`config.mk`:
```
export PLATFORM = ihp-sg13g2
export DESIGN_NAME = cl_crc_stream
export DESIGN_NICKNAME = d
export VERILOG_FILES = /design/src/rtl/cl_crc_stream.sv
export SDC_FILE = /design/constraint.sdc
export NUM_CORES = 1
export LEC_CHECK = 0
export BUFFER_PORTS_ARGS = -buffer_cell sg13g2_buf_2
export CAP_MARGIN = 30
export CORE_UTILIZATION = 23
export DETAILED_ROUTE_END_ITERATION = 10
export PLACE_DENSITY = 0.35
export SYNTH_ARGS = -nofsm -noshare
export SYNTH_HDL_FRONTEND = slang
export SYNTH_SLANG_ARGS = --single-unit
```
`constraint.sdc`:
```
create_clock -name clk -period 4.59 [get_ports clk]
set_input_delay 0.2295 -clock clk [delete_from_list [all_inputs] [get_ports clk]]
set_output_delay 0.2295 -clock clk [all_outputs]
set_load 0.02 [all_outputs]
```
`src/rtl/cl_crc_stream.sv`:
```
// cl_crc_stream -- streaming CRC engine, one result per frame.
//
// Bytes arrive DATA_W/8 at a time on a valid/ready beat port. Byte 0
// (in_data[7:0]) is folded into the CRC first. Only bytes with their in_keep
// bit set are folded in; the rest are skipped. A beat with in_last=1 closes
// the frame. The finished CRC is then held on the result port until it is
// popped. No new beat is accepted while a result is waiting.
//
// The CRC register is kept in normal (MSB-first) form. The choices below are
// all parameters:
//   - REFIN picks LSB-first or MSB-first bit order inside each byte.
//   - REFOUT bit-reverses the register before the XOROUT mask is applied.
//   - CHECK=1 compares the finished value against RESIDUE. This is for frames
//     that carry their own CRC at the tail.
// Wide parameters are truncated to their low CRC_W bits.
//
// Ports:
//   clk        clock
//   reset      asynchronous active-high reset
//   in_valid   beat valid
//   in_ready   beat accepted when in_valid & in_ready (low while a result waits)
//   in_data    beat data, byte 0 in bits [7:0]
//   in_keep    byte enables, contiguous from bit 0 on the last beat
//   in_last    last beat of the frame
//   crc_valid  result valid
//   crc_ready  result consumed when crc_valid & crc_ready
//   crc_value  final CRC after REFOUT and XOROUT
//   crc_ok     CHECK=1: crc_value == RESIDUE; CHECK=0: 1
module cl_crc_stream #(
  parameter int          DATA_W  = 32,
  parameter int          CRC_W   = 32,
  parameter logic [63:0] POLY    = 64'h04C11DB7,
  parameter logic [63:0] INIT    = 64'hFFFFFFFF,
  parameter bit          REFIN   = 1'b1,
  parameter bit          REFOUT  = 1'b1,
  parameter logic [63:0] XOROUT  = 64'hFFFFFFFF,
  parameter bit          CHECK   = 1'b0,
  parameter logic [63:0] RESIDUE = 64'h2144DF1C
) (
  input  logic                clk,
  input  logic                reset,
  input  logic                in_valid,
  output logic                in_ready,
  input  logic [DATA_W-1:0]   in_data,
  input  logic [DATA_W/8-1:0] in_keep,
  input  logic                in_last,
  output logic                crc_valid,
  input  logic                crc_ready,
  output logic [CRC_W-1:0]    crc_value,
  output logic                crc_ok
);

  localparam int NB = DATA_W / 8;

  localparam logic [CRC_W-1:0] POLY_C    = POLY[CRC_W-1:0];
  localparam logic [CRC_W-1:0] INIT_C    = INIT[CRC_W-1:0];
  localparam logic [CRC_W-1:0] XOROUT_C  = XOROUT[CRC_W-1:0];
  localparam logic [CRC_W-1:0] RESIDUE_C = RESIDUE[CRC_W-1:0];

  typedef enum logic [1:0] {IDLE, ACCUM, DONE} state_t;

  state_t           state_q, state_d;
  logic [CRC_W-1:0] crc_q, crc_d;
  logic [CRC_W-1:0] value_q, value_d;
  logic             ok_q, ok_d;

  logic [CRC_W-1:0] crc_beat;   // crc_q advanced over this beat's enabled bytes
  logic [CRC_W-1:0] crc_final;  // crc_beat after output reflection and mask

  // Advance the register by one byte, one LFSR step per bit.
  // The steps are unrolled, so a whole beat is folded in within one cycle.
  function automatic logic [CRC_W-1:0] crc_byte(input logic [CRC_W-1:0] c_in,
                                                input logic [7:0]       b);
    logic [CRC_W-1:0] c;
    logic             fb;
    c = c_in;
    for (int i = 0; i < 8; i++) begin
      fb = c[CRC_W-1] ^ (REFIN ? b[i] : b[7-i]);
      c  = {c[CRC_W-2:0], 1'b0} ^ (fb ? POLY_C : '0);
    end
    return c;
  endfunction

  function automatic logic [CRC_W-1:0] bitrev(input logic [CRC_W-1:0] v);
    logic [CRC_W-1:0] r;
    for (int i = 0; i < CRC_W; i++) r[i] = v[CRC_W-1-i];
    return r;
  endfunction

  // Bytes are folded in order 0..NB-1.
  // A disabled byte passes the register through unchanged.
  always_comb begin
    crc_beat = crc_q;
    for (int k = 0; k < NB; k++) begin
      if (in_keep[k]) crc_beat = crc_byte(crc_beat, in_data[8*k +: 8]);
    end
    crc_final = (REFOUT ? bitrev(crc_beat) : crc_beat) ^ XOROUT_C;
  end

  always_comb begin
    state_d = state_q;
    crc_d   = crc_q;
    value_d = value_q;
    ok_d    = ok_q;
    case (state_q)
      IDLE, ACCUM: begin
        if (in_valid) begin
          crc_d = crc_beat;
          if (in_last) begin
            state_d = DONE;
            value_d = crc_final;
            ok_d    = CHECK ? (crc_final == RESIDUE_C) : 1'b1;
          end else begin
            state_d = ACCUM;
          end
        end
      end
      DONE: begin
        // Preset the register on the pop edge.
        // The next frame can then start on the very next cycle.
        if (crc_ready) begin
          state_d = IDLE;
          crc_d   = INIT_C;
        end
      end
      default: state_d = IDLE;
    endcase
  end

  always_ff @(posedge clk or posedge reset) begin
    if (reset) begin
      state_q <= IDLE;
      crc_q   <= INIT_C;
      value_q <= '0;
      ok_q    <= 1'b0;
    end else begin
      state_q <= state_d;
      crc_q   <= crc_d;
      value_q <= value_d;
      ok_q    <= ok_d;
    end
  end

  assign in_ready  = (state_q != DONE);
  assign crc_valid = (state_q == DONE);
  assign crc_value = value_q;
  assign crc_ok    = ok_q;

endmodule

```
==> Word-level counts from Yosys, hierarchy flattened <==
Index checks and enable logic that the tools add are counted.
{ "word_totals": {"regBits": 67, "input_bits": 41, "out_inout_bits": 35, "word_cells": 123} }
{ "classes": {"n_eq_ne": 5, "n_mux": 43, "n_bitwise": 65, "n_reduce_logical": 6} }
{ "ops": {"columns": ["op", "count"], "rows": [
  ["32-bit by 27-bit bitwise XOR with 32-bit output", 32],
  ["27-bit two-way mux", 32],
  ["32-bit two-way mux", 6],
  ["32-bit one-hot mux with 2 select lines", 1],
  ["32-bit inverter", 1],
  ["1-bit bitwise XOR", 32],
  ["2-bit two-way mux", 3],
  ["3-bit AND reduction", 2],
  ["2-bit != test, second input constant", 2],
  ["2-bit one-hot mux with 2 select lines", 1],
  ["2-bit by 1-bit == test with 1-bit output, second input constant", 1],
  ["2-bit == test, second input constant", 1],
  ["2-bit logical NOT", 1],
  ["2-bit by 1-bit != test with 1-bit output, second input constant", 1],
  ["2-bit AND reduction", 1],
  ["2-bit nonzero test", 1],
  ["2-bit OR reduction", 1]
]} }

==> Logic depth before layout (Yosys ltp) <==
Gate-level depths: netlist of the first run.
{ "depth": {"depth_word": 102, "depth_mapped": 22, "mapped_depth_nobuf": 17} }

==> Worst setup path before layout of the first run <==
OpenSTA, ideal clock, no wires.
{ "synth_path": {"path_kind": "input to register", "from": "in in_data[7]", "to": "reg crc_q[8]", "setup_time_ns": 0.126, "t_arrival_ns": 3.304, "required_ns": 4.464, "slack_ns": 1.160, "stages": 20, "path_buffers": 4, "cell_sequence": "xnor2_1 -> xnor2_1 -> buf_1 -> xnor2_1 -> mux2_1 -> nand2_1 -> xnor2_1 -> mux2_1 -> nand3_1 -> buf_1 -> xnor2_1 -> xnor2_1 -> buf_2 -> mux2_1 -> nor4_2 -> xnor2_1 -> buf_2 -> mux2_1 -> nor4_1 -> o21ai_1"} }
{ "synth_via": {"elab_chain_cells": 41, "elab_cells_between_ends": 59, "classes_between": "20 x mux; 39 x bitwise"} }
{ "synth_lines": {"columns": ["item", "line_no", "source"], "rows": [
  ["start: declaration", "44", "input logic [DATA_W-1:0] in_data,"],
  ["1-bit bitwise XOR (*)", "78", "fb = c[CRC_W-1] ^ (REFIN ? b[i] : b[7-i]);"],
  ["27-bit two-way mux (*)", "79", "c = {c[CRC_W-2:0], 1'b0} ^ (fb ? POLY_C : '0);"],
  ["32-bit by 27-bit bitwise XOR with 32-bit output (*)", "79", null],
  ["32-bit two-way mux (*)", "95", "if (in_keep[k]) crc_beat = crc_byte(crc_beat, in_data[8*k +: 8]);"],
  ["32-bit by 27-bit bitwise XOR with 32-bit output (5 in series)", "79", null],
  ["1-bit bitwise XOR", "78", null],
  ["27-bit two-way mux", "79", null],
  ["32-bit by 27-bit bitwise XOR with 32-bit output (3 in series)", "79", null],
  ["(+14 left out)", null, null],
  ["27-bit two-way mux", "79", null],
  ["32-bit by 27-bit bitwise XOR with 32-bit output (6 in series)", "79", null],
  ["1-bit bitwise XOR", "78", null],
  ["27-bit two-way mux", "79", null],
  ["32-bit by 27-bit bitwise XOR with 32-bit output", "79", null],
  ["32-bit two-way mux (*)", "95", null],
  ["32-bit two-way mux (*)", "107", "if (in_valid) begin"],
  ["32-bit one-hot mux with 2 select lines (*)", "105", "case (state_q)"],
  ["end signal: assignment", "138", "crc_q <= crc_d;"],
  ["end: declaration", "63", "logic [CRC_W-1:0] crc_q, crc_d;"]
]} }
Every way passes the cells marked *; elsewhere a longest branch is shown, timed or not. The select of a mux whose other input is x is not followed.
A chain may end at the register's enable or synchronous reset.

==> Worst setup path after layout of the first run <==
{ "layout_path": {"from": "reg crc_q[27]", "to": "reg crc_q[8]"} }
{ "layout_via": {"elab_chain_cells": 48, "elab_cells_between_ends": 74, "classes_between": "24 x mux; 50 x bitwise"} }
{ "layout_lines": {"columns": ["item", "line_no"], "rows": [
  ["32-bit by 27-bit bitwise XOR with 32-bit output (4 in series)", "79"],
  ["1-bit bitwise XOR", "78"],
  ["27-bit two-way mux", "79"],
  ["32-bit by 27-bit bitwise XOR with 32-bit output (4 in series)", "79"],
  ["32-bit two-way mux (*)", "95"],
  ["32-bit by 27-bit bitwise XOR with 32-bit output (2 in series)", "79"],
  ["1-bit bitwise XOR / 32-bit by 27-bit bitwise XOR with 32-bit output (equally long branches)", "78, 79"],
  ["27-bit two-way mux / 32-bit by 27-bit bitwise XOR with 32-bit output (equally long branches)", "79"],
  ["(+25 left out)", null],
  ["27-bit two-way mux / 32-bit by 27-bit bitwise XOR with 32-bit output (equally long branches)", "79"],
  ["32-bit by 27-bit bitwise XOR with 32-bit output", "79"],
  ["32-bit by 27-bit bitwise XOR with 32-bit output / 1-bit bitwise XOR (equally long branches)", "79, 78"],
  ["32-bit by 27-bit bitwise XOR with 32-bit output / 27-bit two-way mux (equally long branches)", "79"],
  ["32-bit by 27-bit bitwise XOR with 32-bit output", "79"],
  ["32-bit two-way mux (*)", "95"],
  ["32-bit two-way mux (*)", "107"],
  ["32-bit one-hot mux with 2 select lines (*)", "105"]
]} }
Marks and branches as above.

==> results of run 1 <==
cells by family after synthesis:
family | synth area share [%]
and+or+nand+nor | 23.7
xor gates and xnor gates | 26.2
muxes | 5.99
buffers and inverters | 6.67
DFF | 22.9
AOI/OAI and AO/OA | 14.6
per-layer routing:
layer / up-vias / part of all wire (%) / global-route usage, %
Metal5: - / 0.030 / 0
Metal4: 2 / 1.4 / 0
Metal3: 84 / 47 / 11.7
Metal2: 3524 / 52 / 16.4
Metal1: 3942 / - / -
Yosys cell counts, types with 2 or more instances:
| cell type | instances |
|---|---|
| xnor2_1 | 220 |
| nand2b_1 | 27 |
| and4_1 | 2 |
| buf_4 | 6 |
| nor3_1 | 30 |
| nand2_1 | 135 |
| mux2_2 | 3 |
| inv_1 | 20 |
| nor4_2 | 3 |
| buf_8 | 15 |
| o21ai_1 | 118 |
| a21o_1 | 9 |
| nor4_1 | 7 |
| and3_1 | 8 |
| a21oi_2 | 4 |
| nor2_1 | 84 |
| buf_1 | 42 |
| mux2_1 | 44 |
| or3_1 | 4 |
| or4_1 | 3 |
| dfrbpq_1 | 67 |
| and2_1 | 15 |
| nand3b_1 | 7 |
| a22oi_1 | 12 |
| buf_2 | 11 |
| or2_1 | 11 |
| nand3_1 | 34 |
| a21oi_1 | 79 |
| nor2b_1 | 19 |
| nand4_1 | 5 |
| xor2_1 | 38 |
layout by cell type (no fill, tap or decap), types with 16 or more instances in the layout:
| cell type | n |
|---|---|
| nand2b_1 | 27 |
| a21oi_1 | 79 |
| inv_1 | 33 |
| xor2_1 | 38 |
| xnor2_1 | 220 |
| nor2b_1 | 19 |
| nand2_1 | 135 |
| buf_16 | 16 |
| nor2_1 | 84 |
| o21ai_1 | 118 |
| nand3_1 | 34 |
| dfrbpq_1 | 67 |
| buf_1 | 111 |
| nor3_1 | 30 |
| mux2_1 | 44 |
| buf_2 | 78 |
sequential cells by signal, indices dropped and copies added (netlist names):
| register | cells |
|---|---|
| state_q | 2 |
| crc_value | 32 |
| crc_ok | 1 |
| crc_q | 32 |
worst max path at each step:
stage	start	to	cells after the start
final	crc_q[27]	crc_q[8]	20
after detailed placement	in_data[0]	crc_q[8]	21
after CTS	crc_q[31]	crc_q[8]	20
after floorplan	in_data[7]	crc_q[8]	20
after global routing	crc_q[26]	crc_q[6]	18
after global placement	in_data[0]	crc_q[3]	18
timing repair:
action                     4_1_cts  5_1_grt
setup endpoints to repair        0        7
resized for setup                0        0
setup buffers                    0        6
worst register-to-register path: cells and delay by family (launching register included):
family                    cells  stage delay [ns]
and+or+nand+nor               6             1.16
muxes                         2             0.37
AOI/OAI and AO/OA             3             0.22
xor gates and xnor gates      6             1.53
buffers and inverters         3             0.51
DFF                           1             0.24
layout make-up:
type / instances / area (um2)
fillers: 4379 / 45400
multi-input cells: 925 / 10100
flip-flops and latches: 67 / 3280
repair buffers: 189 / 1510
clock buffers: 17 / 749
inverters: 20 / 109
clock inverters: 13 / 70.8
stage by stage:
step	area, um2	std cells	setup WS [ns]
after floorplan	14300	1086	1.16
after global placement	14900	1195	0.347
after detailed placement	14900	1195	0.297
after CTS	15800	1225	0.339
after global routing	15800	1231	0.00415
final	15800	1231	0.422
==> flow_metrics.tcl, run 1 <==
set metrics [dict create \
    worst_slew_pin_slew_ns 0.501 \
    globalplace.congestion 0.459 \
    fin_skew_ns 0.00675 \
    syn_avg_cell_area_um2 13.2 \
    hpwlAfterDp_um 37200 \
    std_cell_rows 65 \
    crit_type "register to register" \
    diodes 0 \
    drt-total-wl_um 43000 \
    cts_made_buffers 17 \
    r2r_cells 20 \
    worstPathCellList "xnor2_1, buf_1, xnor2_1, xnor2_1, mux2_1, xor2_1, or2_2, a21oi_1, or4_1, nor2_2, xor2_1, a21oi_1, nand3b_1, buf_1, xnor2_1, nor2b_1, mux2_1, nor4_1, buf_1, o21ai_1" \
    drive_above_1_share_pct 8.85 \
    first_pass_iters 4 \
    grt_max_degree 17 \
    syn_area_um2 14300 \
    via_count 7552 \
    grt_usage_pct 6.93 \
    area_growth_pct 10.4 \
    yosys.area.top_type "dfrbpq_1" \
    fp.dieH_um 285 \
    grt_first_pass_wirelength_um 61600 \
    outcome "finished, violations left" \
    final_antenna_net_count 0 \
    synth.distinct_cells 35 \
    cpPeakStageDelay_ns 0.41 \
    yosys_register_bits 67 \
    grt-ovfl-total 0 \
    drtIter0Drc 325 \
    min_to "state_q[1]" \
    fmax_mhz 240 \
    io_buffers 75 \
    maxSlewViolCount 0 \
    antenna_found_initial 0 \
    drcViolationCount 0 \
    wl_per_cell_um 34.9 \
    wl_metal3_um 20100 \
    cpLargestDelayFamily "XOR/XNOR gates" \
    hp-start "crc_ready" \
    final_util_pct 25.8 \
    period_needed_ns 4.17 \
    finalSetupViolCount 0 \
    timing.rr.start "crc_q[27]" \
    path_buf_inv 3 \
    clock-root-buffer "buf_8" \
    cap_viol_max_count 0 \
    drv_fanout 1 \
    synth_flop_cell "dfrbpq_1" \
    setup_tns_ns 0 \
    r2r_slack_ns 0.42 \
    synth_top_area_share_pct 22.9 \
    hold_buffers 0 \
    rsz0062_at_grt "false" \
    viasPerCell 6.13 \
    metal2Wirelength_um 22200 \
    grt_pass1_vias 7772 \
    yosys_warnings 1 \
    hold_viol 0 \
    final_nets 1261 \
    worstPathRequired_ns 4.76 \
    post-route-period-util_pct 90.8 \
    die_x_um 285 \
    setup.worst_path.end_class "register" \
    holdWs_ns 0.0900 \
    clock_latency_ns 0.29 \
    synthCells 1086 \
    clkTransAtPathRegs_ns 0.03 \
    worst_path_max_delay_cell "xor2_1" \
    dieArea_um2 80900 \
    h-tree-depth 4 \
    clk_path_buf_depth 2 \
    cts_sinks 67 \
    io_pins 76 \
    synth_nets 1127 \
    worst_setup_path_start_kind "register" \
    cp.arrival_ns 4.33 \
    seq_area_frac_synth_pct 22.9 \
    timing.rr.end "crc_q[8]" \
    cts_tree "done" \
    hold_class "input port to register" \
    cp_common_cell "xnor2_1" \
    nWellTaps 0 \
    crit_fanout 8 \
    hold_depth 2 \
    routed-wl-metal4_um 616 \
    synth.area.top_cells "dfrbpq_1 23%, xnor2_1 22%, o21ai_1 7.5%, nand2_1 6.8%, mux2_1 5.6%" \
    maxSlewHeadroom_pct 80.0 \
    violations "max-fanout violations" \
    coreArea_um2 61200 \
    start_util_pct 23.4 \
]
Power of run 1 is left out: the tool's default activity adds up to more than one toggle a clock period on the data nets, which glitch-free logic cannot reach.
==> run 2, diff against run 1 <==
--- a/config.mk
+++ b/config.mk
@@ -10,6 +10,7 @@
 export CORE_UTILIZATION = 23
 export DETAILED_ROUTE_END_ITERATION = 10
 export PLACE_DENSITY = 0.35
+export RECOVER_POWER = 50
 export SYNTH_ARGS = -nofsm -noshare
 export SYNTH_HDL_FRONTEND = slang
 export SYNTH_SLANG_ARGS = --single-unit
==> run 2 against run 1 <==
Compared with the run above: the run still ends with max-fanout violations unresolved; clock-buffer cell count is the same; clock skew is essentially flat; sequential cell count unchanged.
==> flow_metrics.tcl, run 2 (synthesis gave the netlist of run 1 again) <==
set metrics [dict create \
    outcome "finished, violations left" \
    violations "max-fanout violations" \
    grt_first_pass_wirelength_um 61600 \
    wl_per_cell_um 34.9 \
    clkTransAtPathRegs_ns 0.03 \
    hold_buffers 0 \
    post-route-period-util_pct 89.8 \
    cts_sinks 67 \
    cts_made_buffers 17 \
    crit_fanout 8 \
    final_common_cell "xnor2_1" \
    grt_usage_pct 6.93 \
    std_cell_rows 65 \
    rsz0062_at_grt "false" \
    final_nets 1261 \
    hpwlAfterDp_um 37200 \
    viasPerCell 6.10 \
    drcViolationCount 0 \
    final_antenna_net_count 0 \
    io_buffers 75 \
    fin_skew_ns 0.00671 \
    mostFrequentLayoutCells "220 x xnor2_1, 146 x buf_1, 135 x nand2_1, 118 x o21ai_1, 84 x nor2_1" \
    grt-ovfl-total 0 \
    fp.dieH_um 285 \
    via_count 7514 \
    start_util_pct 23.4 \
    clk_path_buf_depth 2 \
    worstPathRequired_ns 4.76 \
    crit_type "register to register" \
    area_growth_pct 9.95 \
    clock-root-buffer "buf_8" \
    worst_setup_path_start_kind "register" \
    fmax_mhz 243 \
    grt_pass1_vias 7772 \
    period_needed_ns 4.12 \
    dieArea_um2 80900 \
    cp.arrival_ns 4.29 \
    cts_tree "done" \
    diodes 0 \
    nWellTaps 0 \
    coreArea_um2 61200 \
    cpLargestDelayFamily "XOR/XNOR gates" \
    grt_max_degree 17 \
    worst_path_max_delay_cell "xor2_1" \
    globalplace.congestion 0.459 \
    drv_fanout 1 \
    drt-total-wl_um 43000 \
    layout_setup_ws_ns 0.468 \
    cpPeakStageDelay_ns 0.40 \
    drive_above_1_share_pct 6.01 \
    setup_tns_ns 0 \
    setup.worst_path.end_class "register" \
    antenna_found_initial 0 \
    hold_viol 0 \
    worstPathCellList "xnor2_1, buf_1, xnor2_1, xnor2_1, mux2_1, xor2_1, or2_2, a21oi_1, or4_1, nor2_2, xor2_1, a21oi_1, nand3b_1, buf_1, xnor2_1, nor2b_1, mux2_1, nor4_1, buf_1, o21ai_1" \
    cp_common_cell "xnor2_1" \
    clock_latency_ns 0.29 \
    cts_resized 0 \
    maxSlewHeadroom_pct 80.6 \
    first_pass_iters 4 \
    io_pins 76 \
    maxSlewViolCount 0 \
    worst_slew_pin_slew_ns 0.487 \
    post-place-ws_ns 0.297 \
    die_x_um 285 \
    h-tree-depth 4 \
    finalSetupViolCount 0 \
    drtIter0Drc 340 \
    path_buf_inv 3 \
    cap_viol_max_count 0 \
    hold_class "input port to register" \
]
run 2: area by class of cell:
class                           count  area (um2)
Multi-Input combinational cell    925       10100
Sequential cell                    67        3280
Clock buffer                       17         749
Clock inverter                     13        70.8
Inverter                           20         109
Timing Repair Buffer              189        1450
Fill cell                        4396       45500
run 2: worst reg2reg max path: stages, from the launching register on:
cell and delay [ns]:
dfrbpq_1 0.24, xnor2_1 0.15, buf_1 0.17, xnor2_1 0.26, xnor2_1 0.15, mux2_1 0.25
xor2_1 0.40, or2_2 0.20, a21oi_1 0.08, or4_1 0.27, nor2_2 0.19, xor2_1 0.29
a21oi_1 0.07, nand3b_1 0.16, buf_1 0.17, xnor2_1 0.26, nor2b_1 0.13, mux2_1 0.11
nor4_1 0.20, buf_1 0.17, o21ai_1 0.07
run 2: per-stage QoR:
| step | utilization [%] | hold slack (ns) | area, um2 | std cells |
|---|---|---|---|---|
| global placement | 24.4 | 0.275 | 14900 | 1195 |
| finish | 25.7 | 0.0905 | 15700 | 1231 |
| CTS | 25.7 | 0.0720 | 15800 | 1225 |
| detailed placement | 24.4 | 0.273 | 14900 | 1195 |
| floorplan | - | 0.254 | 14300 | 1086 |
| global route | 25.7 | 0.0660 | 15700 | 1231 |
run 2: final timing paths:
kind / startpoint / end / slack [ns] / cells past startpoint
hold reg to reg: crc_value[2] / crc_value[2] / 0.28 / 2
max in group asynchronous: reset / crc_q[27] / 3.13 / 7
hold / removal: crc_ready / state_q[1] / 0.09 / 2
setup / recovery: crc_q[27] / crc_q[8] / 0.47 / 20
min in group asynchronous: reset / crc_q[3] / 0.29 / 2
setup reg to reg: crc_q[27] / crc_q[8] / 0.47 / 20
run 2: routing by layer:
metal   up-vias  routed length [um]  share of wire [%]  GRT usage [%]
Metal3       79               20100                 47           11.7
Metal1     3942                   -                  -              -
Metal2     3493               21800                 51           16.4
Metal4        0                1050                2.4              0
Metal5        -                   0                  0              0
run 2: timing repair:
| item | 4_1_cts | 5_1_grt |
|---|---|---|
| setup buffers | 0 | 6 |
| hold endpoints to repair | 0 | 0 |
| endpoints found under the setup margin | 0 | 7 |
Power of run 2 is left out for the same reason.
==> run 3, diff against run 2 <==
--- a/config.mk
+++ b/config.mk
@@ -9,7 +9,7 @@
 export CAP_MARGIN = 30
 export CORE_UTILIZATION = 23
 export DETAILED_ROUTE_END_ITERATION = 10
-export PLACE_DENSITY = 0.35
+export PLACE_DENSITY = 0.36
 export RECOVER_POWER = 50
 export SYNTH_ARGS = -nofsm -noshare
 export SYNTH_HDL_FRONTEND = slang
==> constraint.sdc (replaced) <==
create_clock -name clk -period 3.65 [get_ports clk]
set_input_delay 0.1825 -clock clk [delete_from_list [all_inputs] [get_ports clk]]
set_output_delay 0.1825 -clock clk [all_outputs]
set_load 0.02 [all_outputs]
==> run 3 against run 2 <==
Compared with the run above: the run still ends with max-fanout violations unresolved; utilization increased by 1.6 points; final area increased by 6.1%; sequential share of layout area decreased by 1.2 points; critical path depth increased by 3; die area unchanged; sequential cell count unchanged; largest cell class unchanged; highest routed layer unchanged.
==> flow_metrics.tcl, run 3 (synthesis gave the netlist of run 1 again) <==
set metrics [dict create \
    cts_sinks 67 \
    area_growth_pct 16.7 \
    antenna_found_initial 0 \
    finalSetupViolCount 0 \
    fp.dieH_um 285 \
    viasPerCell 5.90 \
    maxSlewViolCount 0 \
    cts_made_buffers 17 \
    violations "max-fanout violations" \
    io_buffers 75 \
    fmax_mhz 293 \
    grt_usage_pct 7.08 \
    n_fill_cell 4381 \
    final_area_um2 16700 \
    coreArea_um2 61200 \
    crit_fanout 4 \
    drive_above_1_share_pct 10.4 \
    period_needed_ns 3.41 \
    grt_pass1_vias 8241 \
    fin_skew_ns 0.00689 \
    clk_path_buf_depth 2 \
    outcome "finished, violations left" \
    dieArea_um2 80900 \
    hpwlAfterDp_um 37900 \
    drt-total-wl_um 43900 \
    wl_per_cell_um 33.0 \
    final_antenna_net_count 0 \
    first_pass_iters 4 \
    drv_fanout 1 \
    h-tree-depth 4 \
    cap_viol_max_count 0 \
    grt-ovfl-total 0 \
    seqCellArea_um2 3280 \
    post-route-period-util_pct 93.5 \
    std_cell_rows 65 \
    drtIter0Drc 330 \
    nWellTaps 0 \
    multi_input_area_um2 10200 \
    hold_viol 0 \
    worstPathRequired_ns 3.82 \
    mostFrequentLayoutCells "220 x xnor2_1, 203 x buf_1, 135 x nand2_1, 118 x o21ai_1, 82 x nor2_1" \
    io_pins 76 \
    start_util_pct 23.4 \
    cts_tree "done" \
    hold_buffers 0 \
    globalplace.congestion 0.469 \
    worst_slew_pin_slew_ns 0.375 \
    placed_area_um2 15300 \
    die_x_um 285 \
    maxSlewHeadroom_pct 85.1 \
    drcViolationCount 0 \
    clkTransAtPathRegs_ns 0.03 \
    final_common_cell "xnor2_1" \
    clock_latency_ns 0.30 \
    crit_type "register to register" \
    final_nets 1361 \
    grt_first_pass_wirelength_um 62900 \
    clock-root-buffer "buf_8" \
    cp.arrival_ns 3.58 \
    diodes 0 \
    setup.worst_path.end_class "register" \
    grt_max_degree 17 \
    via_count 7852 \
    hold_class "input port to register" \
    worst_setup_path_start_kind "register" \
]
## run 3: changes by cell type in the layout (fill, tap and decap cells not counted), sizes merged
cell  before  now
buf      206  306
## run 3: worst paths after layout
| check | startpoint | end | slack, ns | depth (start not counted) |
|---|---|---|---|---|
| min reg2reg | crc_value[3] | crc_value[3] | 0.28 | 2 |
| max in group asynchronous | reset | crc_q[22] | 2.59 | 5 |
| max | crc_q[30] | crc_value[19] | 0.24 | 23 |
| min | crc_ready | state_q[1] | 0.03 | 2 |
| max reg2reg | crc_q[30] | crc_value[19] | 0.24 | 23 |
| min in group asynchronous | reset | crc_q[11] | 0.25 | 2 |
## run 3: timing repair
| action | in CTS | in global routing |
|---|---|---|
| setup endpoints to repair | 52 | 61 |
| resized for setup | 5 | 27 |
| setup buffers | 15 | 49 |
| pin swaps | 10 | 45 |
## run 3: layer usage
metal / up-vias / wire length [um] / track usage [%]
Metal5: - / 0 / 0
Metal2: 3626 / 22300 / 16.2
Metal3: 81 / 21000 / 12.4
Metal4: 0 / 655 / 0
Metal1: 4145 / - / -
## run 3: final cells by class
type	instances	share of cell area [%]
clock buffer	17	4.49
clock inverter	13	0.424
inverter	20	0.652
multi-input combinational	925	61.1
sequential	67	19.7
timing repair buffer	289	13.7
## run 3: critical path, stage by stage (launching register included)
cell and delay (ns):
dfrbpq_1 0.21, xnor2_1 0.10, buf_2 0.12, xnor2_1 0.11, xnor2_1 0.16, buf_2 0.12
mux2_2 0.21, o21ai_1 0.19, a21oi_1 0.11, o21ai_1 0.15, nand3_1 0.11, buf_4 0.10
xnor2_1 0.15, nand3b_1 0.08, nand4_1 0.15, nor4_2 0.23, buf_2 0.16, xor2_1 0.17
buf_1 0.12, xor2_1 0.12, buf_1 0.11, and3_1 0.13, nor3_2 0.06, o21ai_1 0.10
## run 3: stage by stage
step	utilization, %	hold slack (ns)	TNS [ns]	instances	setup WS, ns
finish	27.3	0.0324	0	1331	0.236
global route	27.3	0.0224	-0.376	1331	-0.0433
CTS	26.5	0.0176	0	1282	0.000798
detailed placement	25.0	0.276	-7.04	1237	-0.221
global placement	25.0	0.278	-7.10	1237	-0.249
floorplan	-	0.254	0	1086	0.241
Power of run 3 is left out for the same reason.
